File: src/rtl/signed_mac_accumulator.sv
// signed_mac_accumulator: two-stage signed multiply-accumulate.
//   Stage 1 registers x*y from the combinational signed_multiplier.
//   Stage 2 accumulates products and emits one result per packet,
//   on the product flagged last.
// Optional feature: define MAC_SATURATE_EN to clamp on overflow and
// report it on ovf; otherwise the sum wraps and ovf stays 0.

module signed_multiplier #(
  parameter int N = 4
) (
  input  logic [N-1:0]   a,
  input  logic [N-1:0]   b,
  output logic [2*N-1:0] p
);

  // Both operands are sign-extended to the full product width before multiplying
  assign p = (2*N)'($signed(a)) * (2*N)'($signed(b));

endmodule

module signed_mac_accumulator #(
  parameter int N     = 4,
  parameter int ACC_W = 12
) (
  input  logic             clk,
  input  logic             rst_n,
  input  logic             in_valid,
  output logic             in_ready,
  input  logic [N-1:0]     x,
  input  logic [N-1:0]     y,
  input  logic             in_last,
  output logic             out_valid,
  input  logic             out_ready,
  output logic [ACC_W-1:0] acc_out,
  output logic [7:0]       out_count,
  output logic             ovf
);

  typedef enum logic [0:0] {
    ACC_IDLE = 1'b0,
    ACC_RUN  = 1'b1
  } acc_state_t;

  // Saturating term counter increment
  function automatic logic [7:0] sat_inc(input logic [7:0] c);
    logic [7:0] r;
    if (c == 8'hFF) begin
      r = c;
    end else begin
      r = c + 8'd1;
    end
    return r;
  endfunction

  // Signed overflow of a+b: operands share a sign and the result sign differs
  function automatic logic add_ovf(input logic [ACC_W-1:0] a,
                                   input logic [ACC_W-1:0] b,
                                   input logic [ACC_W-1:0] s);
    return (a[ACC_W-1] == b[ACC_W-1]) && (s[ACC_W-1] != a[ACC_W-1]);
  endfunction

  // Clamp value for an overflowed sum; the sign of the addend picks the rail
  function automatic logic [ACC_W-1:0] clamp_val(input logic neg);
    logic [ACC_W-1:0] r;
    if (neg) begin
      r = {1'b1, {(ACC_W-1){1'b0}}};
    end else begin
      r = {1'b0, {(ACC_W-1){1'b1}}};
    end
    return r;
  endfunction

  // Stage 1 state
  logic [2*N-1:0]   prod_s;
  logic [2*N-1:0]   p_r;
  logic             p_valid_r;
  logic             p_last_r;

  // Stage 2 state
  acc_state_t       state_r;
  acc_state_t       state_next_s;
  logic [ACC_W-1:0] acc_r;
  logic [7:0]       cnt_r;
  logic             ovf_acc_r;

  // Handshake and datapath nets
  logic             out_free_s;
  logic             p_take_s;
  logic             accept_s;
  logic [ACC_W-1:0] pext_s;
  logic [ACC_W-1:0] base_s;
  logic [7:0]       cnt_base_s;
  logic             ovf_base_s;
  logic [ACC_W-1:0] sum_s;
  logic             ovf_raw_s;
  logic [ACC_W-1:0] val_s;
  logic             ovf_now_s;
  logic [7:0]       cnt_next_s;

  signed_multiplier #(.N(N)) u_mul (
    .a (x),
    .b (y),
    .p (prod_s)
  );

  // Handshake: a last product may only leave stage 1 when the output register is free
  always_comb begin
    out_free_s = !out_valid || out_ready;
    p_take_s   = p_valid_r && (!p_last_r || out_free_s);
    in_ready   = !p_valid_r || p_take_s;
    accept_s   = in_valid && in_ready;
  end

  // Stage 1 product register
  always_ff @(posedge clk or negedge rst_n) begin
    if (!rst_n) begin
      p_r       <= {(2*N){1'b0}};
      p_valid_r <= 1'b0;
      p_last_r  <= 1'b0;
    end else if (accept_s) begin
      p_r       <= prod_s;
      p_valid_r <= 1'b1;
      p_last_r  <= in_last;
    end else if (p_take_s) begin
      p_valid_r <= 1'b0;
    end
  end

  // Accumulate datapath: sign-extended product added to the running sum
  always_comb begin
    pext_s = ACC_W'($signed(p_r));
    if (state_r == ACC_RUN) begin
      base_s     = acc_r;
      cnt_base_s = cnt_r;
      ovf_base_s = ovf_acc_r;
    end else begin
      base_s     = {ACC_W{1'b0}};
      cnt_base_s = 8'd0;
      ovf_base_s = 1'b0;
    end
    sum_s      = base_s + pext_s;
    ovf_raw_s  = add_ovf(base_s, pext_s, sum_s);
    cnt_next_s = sat_inc(cnt_base_s);
`ifdef MAC_SATURATE_EN
    if (ovf_raw_s) begin
      val_s = clamp_val(pext_s[ACC_W-1]);
    end else begin
      val_s = sum_s;
    end
    ovf_now_s = ovf_raw_s;
`else
    val_s     = sum_s;
    ovf_now_s = 1'b0;
`endif
  end

  // Accumulator FSM next state: RUN while a packet is open, IDLE after its last term
  always_comb begin
    state_next_s = state_r;
    case (state_r)
      ACC_IDLE: begin
        if (p_take_s && !p_last_r) begin
          state_next_s = ACC_RUN;
        end else begin
          state_next_s = ACC_IDLE;
        end
      end
      ACC_RUN: begin
        if (p_take_s && p_last_r) begin
          state_next_s = ACC_IDLE;
        end else begin
          state_next_s = ACC_RUN;
        end
      end
      default: begin
        state_next_s = ACC_IDLE;
      end
    endcase
  end

  // Accumulator FSM state register
  always_ff @(posedge clk or negedge rst_n) begin
    if (!rst_n) begin
      state_r <= ACC_IDLE;
    end else begin
      state_r <= state_next_s;
    end
  end

  // Running sum, term count and sticky overflow; cleared when a packet closes
  always_ff @(posedge clk or negedge rst_n) begin
    if (!rst_n) begin
      acc_r     <= {ACC_W{1'b0}};
      cnt_r     <= 8'd0;
      ovf_acc_r <= 1'b0;
    end else if (p_take_s) begin
      if (p_last_r) begin
        acc_r     <= {ACC_W{1'b0}};
        cnt_r     <= 8'd0;
        ovf_acc_r <= 1'b0;
      end else begin
        acc_r     <= val_s;
        cnt_r     <= cnt_next_s;
        ovf_acc_r <= ovf_base_s | ovf_now_s;
      end
    end
  end

  // Result register: loads on a last take, held while the consumer stalls
  always_ff @(posedge clk or negedge rst_n) begin
    if (!rst_n) begin
      out_valid <= 1'b0;
      acc_out   <= {ACC_W{1'b0}};
      out_count <= 8'd0;
      ovf       <= 1'b0;
    end else if (p_take_s && p_last_r) begin
      out_valid <= 1'b1;
      acc_out   <= val_s;
      out_count <= cnt_next_s;
      ovf       <= ovf_base_s | ovf_now_s;
    end else if (out_ready) begin
      out_valid <= 1'b0;
    end
  end

endmodule
File: config.mk
export PLATFORM = asap7
export DESIGN_NAME = signed_mac_accumulator
export DESIGN_NICKNAME = d
export VERILOG_FILES = /design/src/rtl/signed_mac_accumulator.sv
export SDC_FILE = /design/constraint.sdc
export NUM_CORES = 1
export LEC_CHECK = 0
export ABC_AREA = 1
export BUFFER_PORTS_ARGS = -buffer_cell BUFx4_ASAP7_75t_R
export CORE_ASPECT_RATIO = 1.75
export CORE_MARGIN = 1
export CORE_UTILIZATION = 50
export CORNER = BC
export DETAILED_ROUTE_END_ITERATION = 10
export PLACE_DENSITY = 0.78
export SLEW_MARGIN = 10
export SYNTH_ARGS = -nofsm -noshare
export SYNTH_HDL_FRONTEND = slang
export SYNTH_SLANG_ARGS = --single-unit
File: constraint.sdc
# times in ps, capacitances in fF
create_clock -name clk -period 300 [get_ports clk]
set_input_delay 0 -clock clk [delete_from_list [all_inputs] [get_ports clk]]
set_output_delay 0 -clock clk [all_outputs]
set_load 1 [all_outputs]
Yosys cells after proc, flatten, opt, wreduce, memory -nomap -nowiden
Index checks and enable logic that the tools add are counted.
{"block": "word_totals", "register_bits": 54, "inputBits": 13, "wordCells": 42}
{"block": "classes", "n_addsub": 2, "n_mul": 1, "eq_ne": 1, "mux": 14, "bitwise": 1, "reduce_logical": 12}
{"cell": "$mux 12", "count": 2}
{"cell": "$mux 8", "count": 3}
{"cell": "$add 12x12->12", "count": 1}
{"cell": "$add 8x1->8 const B", "count": 1}
{"cell": "$eq 8x8->1 const B", "count": 1}
{"cell": "$mul 4x4->8", "count": 1}
{"cell": "$mux 1", "count": 8}
{"cell": "$logic_and 1x1->1", "count": 4}
{"cell": "$reduce_bool 2->1", "count": 2}
{"cell": "$logic_not 1->1", "count": 3}
{"cell": "$logic_or 1x1->1", "count": 3}
{"cell": "$pmux 1 s2", "count": 1}
{"cell": "$not 1->1", "count": 1}

Longest topological paths before layout
Gate-level depths: netlist of run 1.
{"block": "depth", "word_depth": 7, "depth_mapped": 15}

By module
A second synthesis of run 1 with hierarchy kept.
{"block": "hier_totals", "cells_unflattened": 414, "area_unflattened_um2": 55.739}
{"mod": "signed_mac_accumulator", "instances": 1, "cells_each": 348, "area_per_inst_um2": 47.968, "seq_area_each_um2": 20.470}
{"mod": "signed_multiplier", "instances": 1, "cells_each": 66, "area_per_inst_um2": 7.771, "seq_area_each_um2": 0.000}

Least setup slack after synthesis of run 1
Ideal clock, no wire load.
{"block": "synth_timing", "path_kind": "flip-flop to flip-flop", "from": "register state_r", "to": "register acc_out[5]", "setup_time_ps": 14.8, "t_arrival_ps": 270.4, "setup_slack_ps": 14.8, "stages_incl_launch_ff": 15, "path_cell_list": "DFFASRHQNx1 > BUFx12f > BUFx12f > NOR2x2 > XOR2x1 > NOR2x1 > AOI21x1 > INVx1 > FAx1 > INVx1 > FAx1 > INVx1 > FAx1 > NOR2x1 > AO21x1"}
{"block": "synth_between", "elab_chain_cells": 2}
{"item": "start: declaration", "line_no": "80", "text": "acc_state_t state_r;"}
{"item": "start signal: assignment", "line_no": "186", "text": "state_r <= state_next_s;"}
{"item": "$mux 12", "line_no": "132", "text": "if (state_r == ACC_RUN) begin"}
{"item": "$add 12x12->12", "line_no": "141", "text": "sum_s = base_s + pext_s;"}
{"item": "end signal: assignment", "line_no": "213", "text": "acc_out <= {ACC_W{1'b0}};"}
{"item": "end signal: assignment", "line_no": "218", "text": "acc_out <= val_s;"}
{"item": "end: declaration", "line_no": "34", "text": "output logic [ACC_W-1:0] acc_out,"}
No other way between the ends.
A chain may end at the register's enable or synchronous reset.

Worst setup path after layout of run 1
Ends and elaborated chain as after synthesis.

==> impl_metrics.env, run 1 <==
export IMPL_tns_ps=0
export IMPL_ys_ff_latch=54
export IMPL_cts_root_buffer="BUFx4"
export IMPL_yosys_top_cells_area="DFFASRHQNx1, NOR2x1, XOR2x2"
export IMPL_drc_errors=0
export IMPL_drive_above_1_share_pct=28.8
export IMPL_switching_share_pct=41.5
export IMPL_synth_top_area_share_pct=39.2
export IMPL_final_max_slew_viol_count=0
export IMPL_ctsHtreeMaxLevel=2
export IMPL_syn_instance_count=372
export IMPL_path_class="flip-flop to flip-flop"
export IMPL_hold_path_startpoint="in_last"
export IMPL_slowest_stage="FAx1"
export IMPL_wl_m4_um=42
export IMPL_clk_pin_slew_worst_paths_ps=22
export IMPL_worst_slew_pin_slew_ps=176
export IMPL_wl_m2_um=252
export IMPL_maxSlewHeadroom_pct=45.1
export IMPL_die_area_um2=151
export IMPL_area_growth_pct=19.8
export IMPL_p_int_uw=789
export IMPL_vias=3336
export IMPL_yosys_cell_types_count=31
export IMPL_cts_buffers=5
export IMPL_rrSetupSlack_ps=17
export IMPL_fin_crit_ps=283
export IMPL_required_ps=332
export IMPL_ir_drop_mv=5.15
export IMPL_vias_per_cell=5.74
export IMPL_dp_hpwl_um=671
export IMPL_synth_common_cells="INVx1, DFFASRHQNx1, NOR2x1"
export IMPL_ys_flop_type="DFFASRHQNx1"
export IMPL_synth_top_cell_by_area="DFFASRHQNx1"
export IMPL_p_switching_uw=560
export IMPL_timing_rr_start="state_r$_DFF_PN0_"
export IMPL_syn_area_um2=52.2
export IMPL_drt_iter0_drc=68
export IMPL_finalHoldViolations=0
export IMPL_cp_max_fo=2
export IMPL_max_freq_mhz=3530
export IMPL_power_frac_seq_pct=31.9
export IMPL_antenna_left=0
export IMPL_clkSinkCount=54
export IMPL_wire_per_inst_um=1.49
export IMPL_synth_most_common_cell="INVx1"
export IMPL_core_area_um2=101
export IMPL_grt_pass1_wl_mm=1.49
export IMPL_fill_cells=534
export IMPL_firstDrtPassIters=3
export IMPL_wl_m3_um=543
export IMPL_overflow=0
export IMPL_startpoint_type="flip-flop"
export IMPL_yosys_warnings=1
export IMPL_yosysSeqAreaShare_pct=39.2
export IMPL_min_period_over_period_pct=94.4
export IMPL_async_flop_share_pct=100
export IMPL_p_leak_nw=31.8
export IMPL_postCtsSetupBuffers=0
export IMPL_die_h_um=15.5
export IMPL_crit_path_cell_trace="BUFx3, NOR2x2, XOR2x1, NOR2x1, AOI21x1, INVx1, FAx1, INVx1, FAx1, INVx1, FAx1, NOR2x1, AO21x1"
export IMPL_p_per_area_nw_per_um2=21500
export IMPL_wl_um=864
export IMPL_drv_cap=0
export IMPL_clkLatencyLatePin_ps=45
export IMPL_setup_viol=0
export IMPL_avgSynthCellArea_um2=0.140
export IMPL_cp_data_arrival_time_ps=315
export IMPL_portBuffers=35
export IMPL_grt_pass1_vias=3415
export IMPL_finClkSkew_ps=3.29
export IMPL_status="complete, no violations"
export IMPL_comb_power_share_pct=57.4
export IMPL_ios=36
export IMPL_initial_core_util_pct=51.5
export IMPL_dieWidth_um=9.73
export IMPL_grt_max_degree=55
export IMPL_place_ws_ps=2.01
export IMPL_nNetsFinal=506
export IMPL_tritoncts="built"
export IMPL_pwr_share_clk_pct=10.7
export IMPL_num_rows=49
export IMPL_post_route_worst_setup_slack_ps=16.9
export IMPL_crit_path_start="state_r$_DFF_PN0_"
export IMPL_clock_path_buffers=2
export IMPL_grt_setup_unrepaired="no"
export IMPL_place_gp_congestion=0.549
export IMPL_grtUsageTotal_pct=7.49
export IMPL_hold_class="input port to flip-flop"
export IMPL_endpoint_kind="flip-flop"
export IMPL_antennaDiodeCount=0
export IMPL_cp_slowest_stage_delay_ps=52
[sequential cells by signal, indices dropped and copies added (netlist names)]
register	cells
acc_out	12
acc_r	12
cnt_r	8
out_count	8
p_r	8
out_valid	1
ovf	1
ovf_acc_r	1
p_last_r	1
p_valid_r	1
state_r	1
[cell usage in the layout, fill, tap and decap left out, types with 3 or more instances in the layout]
| cell type | count |
|---|---|
| TIEHIx1 | 54 |
| INVx1 | 63 |
| AO22x1 | 7 |
| MAJx2 | 4 |
| XOR2x2 | 24 |
| BUFx3 | 6 |
| BUFx2 | 19 |
| OAI22x1 | 13 |
| NOR2x1 | 47 |
| OR2x2 | 4 |
| INVx3 | 3 |
| FAx1 | 10 |
| NAND2x1 | 25 |
| OAI21x1 | 15 |
| AO21x1 | 30 |
| XNOR2x2 | 5 |
| OA21x2 | 5 |
| AND2x2 | 14 |
| NOR2x2 | 9 |
| BUFx4 | 40 |
| AND3x1 | 5 |
| XOR2x1 | 4 |
| DFFASRHQNx1 | 54 |
| AOI21x1 | 13 |
[through the flow]
step / total power [mW] / util, % / hold WS (ps) / instances / area [um^2]
global placement: 1.20 / 59.6 / 20.8 / 555 / 60.4
floorplan: 1.08 / - / -16.9 / 425 / 54.5
CTS: 1.36 / 61.7 / 3.47 / 581 / 62.6
global route: 1.40 / 61.7 / 3.15 / 581 / 62.6
finish: 1.35 / 61.7 / 4.04 / 581 / 62.6
detailed placement: 1.21 / 59.6 / 20.3 / 555 / 60.4
[critical path: cells and delay by family, from the launching register on]
kind	cells	cell delay, ps
xor gates and xnor gates	1	20
and+or+nand+nor	3	33
adders and majority gates	3	86
DFF	1	46
AOI/OAI and AO/OA	2	28
buffers and inverters	4	57
[logic make-up (layout without fill, tap and decap cells)]
kind of cell / count (synthesis) / in the layout / synth area share, %
and+or+nand+nor: 109 / 109 / 19.7
AOI/OAI and AO/OA: 85 / 85 / 18.1
buffers and inverters: 76 / 134 / 7.79
DFF: 54 / 54 / 39.2
xor gates and xnor gates: 33 / 33 / 10.2
adders and majority gates: 14 / 14 / 4.91
other: 1 / 54 / 0.0838
[area by class of cell]
type | instances | area [um^2] | area share [%]
tie cells | 54 | 2.36 | 3.77
clock buffers | 6 | 0.685 | 1.09
multi-input cells | 241 | 27.6 | 44.2
flip-flops and latches | 54 | 20.5 | 32.7
well taps | 98 | 2.86 | 4.57
clock inverters | 1 | 0.0729 | 0.116
inverters | 67 | 3.02 | 4.82
repair buffers | 60 | 5.48 | 8.76
[power by group through the flow]
stage                     logic [mW]  clock network, mW  registers (mW)
after global placement         0.761                  0           0.437
after floorplan                0.653                  0           0.427
after global routing           0.811              0.151           0.435
after CTS                      0.779              0.146           0.431
after detailed placement       0.769                  0           0.439
final                          0.774              0.144           0.430
[routing by layer]
metal | up-vias | GRT usage [%] | part of all wire (%)
M5 | 0 | 2.50 | 3.0
M1 | 1299 | - | -
M7 | - | 0 | 0
M6 | 0 | 0 | 0
M4 | 27 | 1.38 | 4.9
M2 | 1871 | 12.7 | 29
M3 | 139 | 19.0 | 63
[worst paths after layout]
check | end | depth (start not counted)
max | acc_out[5]$_DFFE_PN0P_ | 13
max in group asynchronous | acc_r[5]$_DFFE_PN0P_ | 3
max reg2reg | acc_out[5]$_DFFE_PN0P_ | 13
min | p_last_r$_DFFE_PN0P_ | 5
min in group asynchronous | out_count[7]$_DFFE_PN0P_ | 3
min reg2reg | out_count[4]$_DFFE_PN0P_ | 1
[what timing repair did]
| action | 4_1_cts | 5_1_grt |
|---|---|---|
| hold endpoints to repair | 62 | 0 |
| hold buffers | 19 | 0 |
| resized for setup | 0 | 0 |
(Power assumes the default switching activity.)
==> run 2, diff against run 1 <==
- CTS_BUF_LIST: not set -> BUFx8_ASAP7_75t_R
==> run 2 against run 1 <==
Compared with the run above: setup slack better by 1.5 ps; utilization down 0.29 points; combinational power hardly changed; critical endpoint unchanged; highest routed layer unchanged.
==> impl_metrics.env, run 2 (synthesis gave the netlist of run 1 again) <==
export IMPL_rrSetupSlack_ps=18
export IMPL_ir_drop_mv=6.25
export IMPL_grt_pass1_wl_mm=1.48
export IMPL_grtUsageTotal_pct=7.41
export IMPL_endpoint_kind="flip-flop"
export IMPL_overflow=0
export IMPL_cp_data_arrival_time_ps=306
export IMPL_drv_cap=0
export IMPL_clkSinkCount=54
export IMPL_die_h_um=15.5
export IMPL_firstDrtPassIters=2
export IMPL_r2r_end="acc_out[5]$_DFFE_PN0P_"
export IMPL_num_rows=49
export IMPL_post_route_worst_setup_slack_ps=18.3
export IMPL_portBuffers=35
export IMPL_postCtsSetupBuffers=0
export IMPL_area_growth_pct=19.3
export IMPL_place_gp_congestion=0.549
export IMPL_initial_core_util_pct=51.5
export IMPL_drive_above_1_share_pct=27.4
export IMPL_p_leak_nw=31.7
export IMPL_largestRegisters="acc_out x12, acc_r x12"
export IMPL_min_period_over_period_pct=93.9
export IMPL_setup_viol=0
export IMPL_wl_m4_um=38
export IMPL_clkLatencyLatePin_ps=38
export IMPL_finalHoldViolations=0
export IMPL_drt_iter0_drc=55
export IMPL_final_common_cell="INVx1"
export IMPL_wire_per_inst_um=1.49
export IMPL_final_cell_mix="INVx1, DFFASRHQNx1, TIEHIx1, NOR2x1, BUFx4"
export IMPL_status="complete, no violations"
export IMPL_max_freq_mhz=3550
export IMPL_cp_max_fo=4
export IMPL_ios=36
export IMPL_grt_pass1_vias=3392
export IMPL_dieWidth_um=9.73
export IMPL_vias=3295
export IMPL_maxSlewHeadroom_pct=45.1
export IMPL_tritoncts="built"
export IMPL_fin_total_pwr_mw=1.38
export IMPL_fin_area_um2=62.3
export IMPL_grt_setup_unrepaired="no"
export IMPL_path_class="flip-flop to flip-flop"
export IMPL_cp_slowest_stage_delay_ps=52
export IMPL_cts_buffers=5
export IMPL_final_max_slew_viol_count=0
export IMPL_crit_path_cell_trace="BUFx3, NOR2x2, NAND2x2, OAI21x1, AOI21x1, INVx1, FAx1, INVx1, FAx1, INVx1, FAx1, NOR2x1, AO21x1"
export IMPL_wl_m3_um=531
export IMPL_antennaDiodeCount=0
export IMPL_ctsHtreeMaxLevel=2
export IMPL_cp_endpoint="acc_out[5]$_DFFE_PN0P_"
export IMPL_r2r_cells=13
export IMPL_finClkSkew_ps=2.85
export IMPL_worst_slew_pin_slew_ps=176
export IMPL_hold_class="input port to flip-flop"
export IMPL_fin_crit_ps=282
export IMPL_tns_ps=0
export IMPL_cts_resized=0
export IMPL_crit_path_start="state_r$_DFF_PN0_"
export IMPL_required_ps=324
export IMPL_nNetsFinal=497
export IMPL_dp_hpwl_um=671
export IMPL_startpoint_type="flip-flop"
export IMPL_place_area_um2=60.4
export IMPL_wl_m2_um=254
export IMPL_grt_max_degree=55
export IMPL_antenna_left=0
export IMPL_clock_path_buffers=2
export IMPL_drc_errors=0
export IMPL_core_area_um2=101
export IMPL_place_ws_ps=2.01
export IMPL_cts_hold_fix_buffers=10
export IMPL_clk_pin_slew_worst_paths_ps=15
export IMPL_wl_um=852
export IMPL_cts_root_buffer="BUFx8"
export IMPL_slowest_stage="FAx1"
export IMPL_vias_per_cell=5.76
export IMPL_timing_rr_start="state_r$_DFF_PN0_"
export IMPL_die_area_um2=151
export IMPL_p_per_area_nw_per_um2=22200
## run 2: layout make-up
class	instances	area [um^2]
timing repair buffer	51	4.83
multi-input combinational	241	27.6
clock inverter	1	0.0729
tap	98	2.86
clock buffer	6	1.05
sequential	54	20.5
tie	54	2.36
fill	535	39.1
inverter	67	3.02
## run 2: how the worst min path moves through the flow
stage | startpoint | to | cells after the start
after floorplan | rst_n | acc_out[0]$_DFFE_PN0P_ | 0
after global placement | rst_n | cnt_r[7]$_DFFE_PN0P_ | 1
after detailed placement | rst_n | out_count[6]$_DFFE_PN0P_ | 1
after CTS | in_valid | p_last_r$_DFFE_PN0P_ | 4
after global routing | in_valid | p_last_r$_DFFE_PN0P_ | 4
final | in_valid | p_last_r$_DFFE_PN0P_ | 4
## run 2: stage by stage
step           hold WS (ps)  utilization [%]  instances
2_1_floorplan         -16.9                -        425
3_3_place_gp           20.8             59.6        555
3_5_place_dp           20.3             59.6        555
4_1_cts                1.57             61.4        572
5_1_grt                2.10             61.4        572
6_report               1.78             61.4        572
## run 2: critical path: cells and delay by family, from the launching register on
family	cells	cell delay [ps]
and+or+nand+nor	3	40
buffers and inverters	4	59
DFF	1	44
adders and majority gates	3	86
AOI/OAI and AO/OA	3	38
## run 2: metal layers
layer  part of all wire, %  GRT usage (%)  vias up
M7                       0              0        -
M6                       0              0        0
M5                     3.2           2.55        0
M4                     4.5           1.32       24
M3                      62           18.8      134
M2                      30           12.6     1858
M1                       -              -     1279
## run 2: where the power goes
group	leakage [nW]	switching [mW]	internal (mW)
Combinational	24.8	0.400	0.370
Clock	0.962	0.0880	0.0926
Sequential	6.02	0.0721	0.360
==> run 3, diff against run 2 <==
- PLACE_DENSITY: 0.78 -> 0.77
- SLEW_MARGIN: 10 -> not set
- SYNTH_HIERARCHICAL: not set -> 1
- SYNTH_MINIMUM_KEEP_SIZE: not set -> 0
==> run 3 against run 2 <==
Compared with the run above: non-clock buffer count rose by 11; global-route usage is 0.19 points lower; wire length grew 4.5%.
==> impl_metrics.env, run 3 <==
export IMPL_drive_above_1_share_pct=27.0
export IMPL_synth_compound_area_share_pct=18.3
export IMPL_cts_root_buffer="BUFx8"
export IMPL_wire_per_inst_um=1.42
export IMPL_cts_resized=0
export IMPL_async_flop_share_pct=100
export IMPL_yosys_cell_types_count=31
export IMPL_wl_um=890
export IMPL_p_leak_nw=35.7
export IMPL_area_growth_pct=20.8
export IMPL_fin_area_um2=67.3
export IMPL_p_switching_uw=574
export IMPL_syn_area_um2=55.7
export IMPL_clkSinkCount=54
export IMPL_largestRegisters="acc_out x12, acc_r x12"
export IMPL_num_rows=51
export IMPL_required_ps=324
export IMPL_final_max_slew_viol_count=0
export IMPL_cpLargestDelayFamily="adder cells"
export IMPL_grt_pass1_wl_mm=1.53
export IMPL_die_area_um2=159
export IMPL_synth_xor_area_share_pct=11.4
export IMPL_slowest_stage="FAx1"
export IMPL_ys_flop_type="DFFASRHQNx1"
export IMPL_grt_max_degree=55
export IMPL_dp_hpwl_um=725
export IMPL_p_per_area_nw_per_um2=21000
export IMPL_max_freq_mhz=3490
export IMPL_nNetsFinal=546
export IMPL_vias_per_cell=5.62
export IMPL_initial_core_util_pct=51.0
export IMPL_multi_input_area_um2=31.2
export IMPL_min_period_over_period_pct=95.5
export IMPL_wl_m3_um=543
export IMPL_ios=36
export IMPL_wl_m4_um=52
export IMPL_fin_total_pwr_mw=1.41
export IMPL_postCtsSetupBuffers=0
export IMPL_wl_m2_um=276
export IMPL_drv_cap=0
export IMPL_seq_area_um2=20.5
export IMPL_setup_viol=0
export IMPL_tritoncts="built"
export IMPL_cts_hold_fix_buffers=8
export IMPL_vias=3522
export IMPL_final_cell_mix="INVx1, NOR2x1, DFFASRHQNx1, TIEHIx1"
export IMPL_portBuffers=35
export IMPL_finalHoldViolations=0
export IMPL_drc_errors=0
export IMPL_grt_pass1_vias=3481
export IMPL_switching_share_pct=40.6
export IMPL_finClkSkew_ps=3.13
export IMPL_crit_path_cell_trace="BUFx4, INVx5, NOR2x2, FAx1, BUFx3, FAx1, INVx1, FAx1, NAND2x2, FAx1, XNOR2x2, XOR2x2, AND3x1, AO21x1"
export IMPL_clk_pin_slew_worst_paths_ps=17
export IMPL_synth_top_cell_by_area="DFFASRHQNx1"
export IMPL_status="complete, no violations"
export IMPL_synth_top_area_share_pct=36.7
export IMPL_place_area_um2=65.3
export IMPL_synth_common_cells="INVx1, NOR2x1, DFFASRHQNx1"
export IMPL_path_class="input port to flip-flop"
export IMPL_comb_power_share_pct=56.9
export IMPL_cts_buffers=5
export IMPL_ctsHtreeMaxLevel=2
export IMPL_yosysSeqAreaShare_pct=36.7
export IMPL_antenna_left=0
export IMPL_yosys_area_share_adder_pct=3.30
export IMPL_synth_most_common_cell="INVx1"
export IMPL_hold_class="input port to flip-flop"
export IMPL_fin_crit_ps=286
export IMPL_endpoint_kind="flip-flop"
export IMPL_final_common_cell="INVx1"
export IMPL_synth_simple_area_share_pct=22.5
export IMPL_core_area_um2=109
export IMPL_yosys_top_cells_area="DFFASRHQNx1, NOR2x1, XOR2x2"
export IMPL_dieWidth_um=9.98
export IMPL_drt_iter0_drc=66
export IMPL_clkLatencyLatePin_ps=39
export IMPL_firstDrtPassIters=4
export IMPL_antennaDiodeCount=0
export IMPL_crit_top_cell="FAx1"
export IMPL_grt_setup_unrepaired="no"
export IMPL_fin_hold_ws_ps=4.90
export IMPL_ys_ff_latch=54
export IMPL_p_int_uw=838
export IMPL_avgSynthCellArea_um2=0.135
export IMPL_die_h_um=16.0
export IMPL_power_frac_seq_pct=29.6
export IMPL_overflow=0
export IMPL_cp_max_fo=2
export IMPL_yosys_warnings=33
export IMPL_worst_slew_pin_slew_ps=188
export IMPL_synth_comb_area_leader="simple AND/OR/NAND/NOR gates"
export IMPL_ir_drop_mv=5.63
export IMPL_startpoint_type="input port"
export IMPL_fill_cells=579
export IMPL_crit_buf_inv=4
export IMPL_cp_slowest_stage_delay_ps=60
export IMPL_clock_path_buffers=2
export IMPL_place_gp_congestion=0.545
export IMPL_cp_data_arrival_time_ps=310
export IMPL_pwr_share_clk_pct=13.6
export IMPL_maxSlewHeadroom_pct=41.3
export IMPL_grtUsageTotal_pct=7.22
export IMPL_syn_instance_count=414
==> run 3: changes by cell type in the layout (fill, tap and decap cells not counted), moves of 5 or more <==
cell | previous run | this run
BUFx3 | 6 | 19
NAND2x1 | 25 | 35
NOR2x1 | 47 | 55
AND2x2 | 14 | 7
AND3x1 | 5 | 12
OAI21x1 | 15 | 22
INVx1 | 63 | 69
OAI22x1 | 13 | 7
NAND2x2 | 2 | 7
==> run 3: tightest hold or removal path, cell delays in order <==
cell	delay [ps]
BUFx2	10
BUFx4	16
BUFx2	12
NOR2x1	7
AO21x1	13
==> run 3: worst paths after layout <==
| check | start | end | slack (ps) | cells past startpoint |
|---|---|---|---|---|
| max | y[3] | p_r[5]$_DFFE_PN0P_ | 14 | 14 |
| min | out_ready | out_valid$_DFFE_PN0P_ | 5 | 5 |
| max reg2reg | state_r$_DFF_PN0_ | acc_r[7]$_DFFE_PN0P_ | 46 | 9 |
| min reg2reg | acc_r[4]$_DFFE_PN0P_ | acc_r[4]$_DFFE_PN0P_ | 40 | 1 |
| max in group asynchronous | rst_n | p_r[5]$_DFFE_PN0P_ | 237 | 3 |
| min in group asynchronous | rst_n | out_count[3]$_DFFE_PN0P_ | 17 | 3 |
==> run 3: power groups by stage <==
stage	Sequential [mW]	Clock (mW)	Combinational, mW
floorplan	0.415	0	0.671
global placement	0.422	0	0.793
detailed placement	0.424	0	0.802
CTS	0.419	0.193	0.807
global route	0.423	0.200	0.838
finish	0.417	0.192	0.803
==> run 3: cell type report <==
class | count | share of cell area, %
clock buffer | 6 | 1.56
clock inverter | 2 | 0.585
inverter | 70 | 4.63
multi-input combinational | 277 | 46.3
sequential | 54 | 30.4
tap | 102 | 4.42
tie | 54 | 3.51
timing repair buffer | 62 | 8.64
==> run 3: metal layers <==
layer | vias to the layer above | GRT usage, %
M1 | 1426 | -
M2 | 1962 | 12.9
M3 | 115 | 18.0
M4 | 17 | 1.51
M5 | 2 | 1.88
M6 | 0 | 0
M7 | - | 0
==> run 3: logic make-up after synthesis <==
group           Yosys count
xor+xnor                 39
fa+ha+maj                 9
simple gates            135
flops                    54
compound gates           94
other cells               1
buf+inv                  82
==> run 3: stage by stage <==
stage                     instances  worst slack [ps]  setup TNS, ps  util [%]
after floorplan                 467             0.487              0         -
after global placement          611             -18.7          -18.7      59.8
after detailed placement        611             -26.8          -37.3      59.8
after CTS                       627              12.8              0      61.6
after global routing            627              2.68              0      61.6
final                           627              13.5              0      61.6
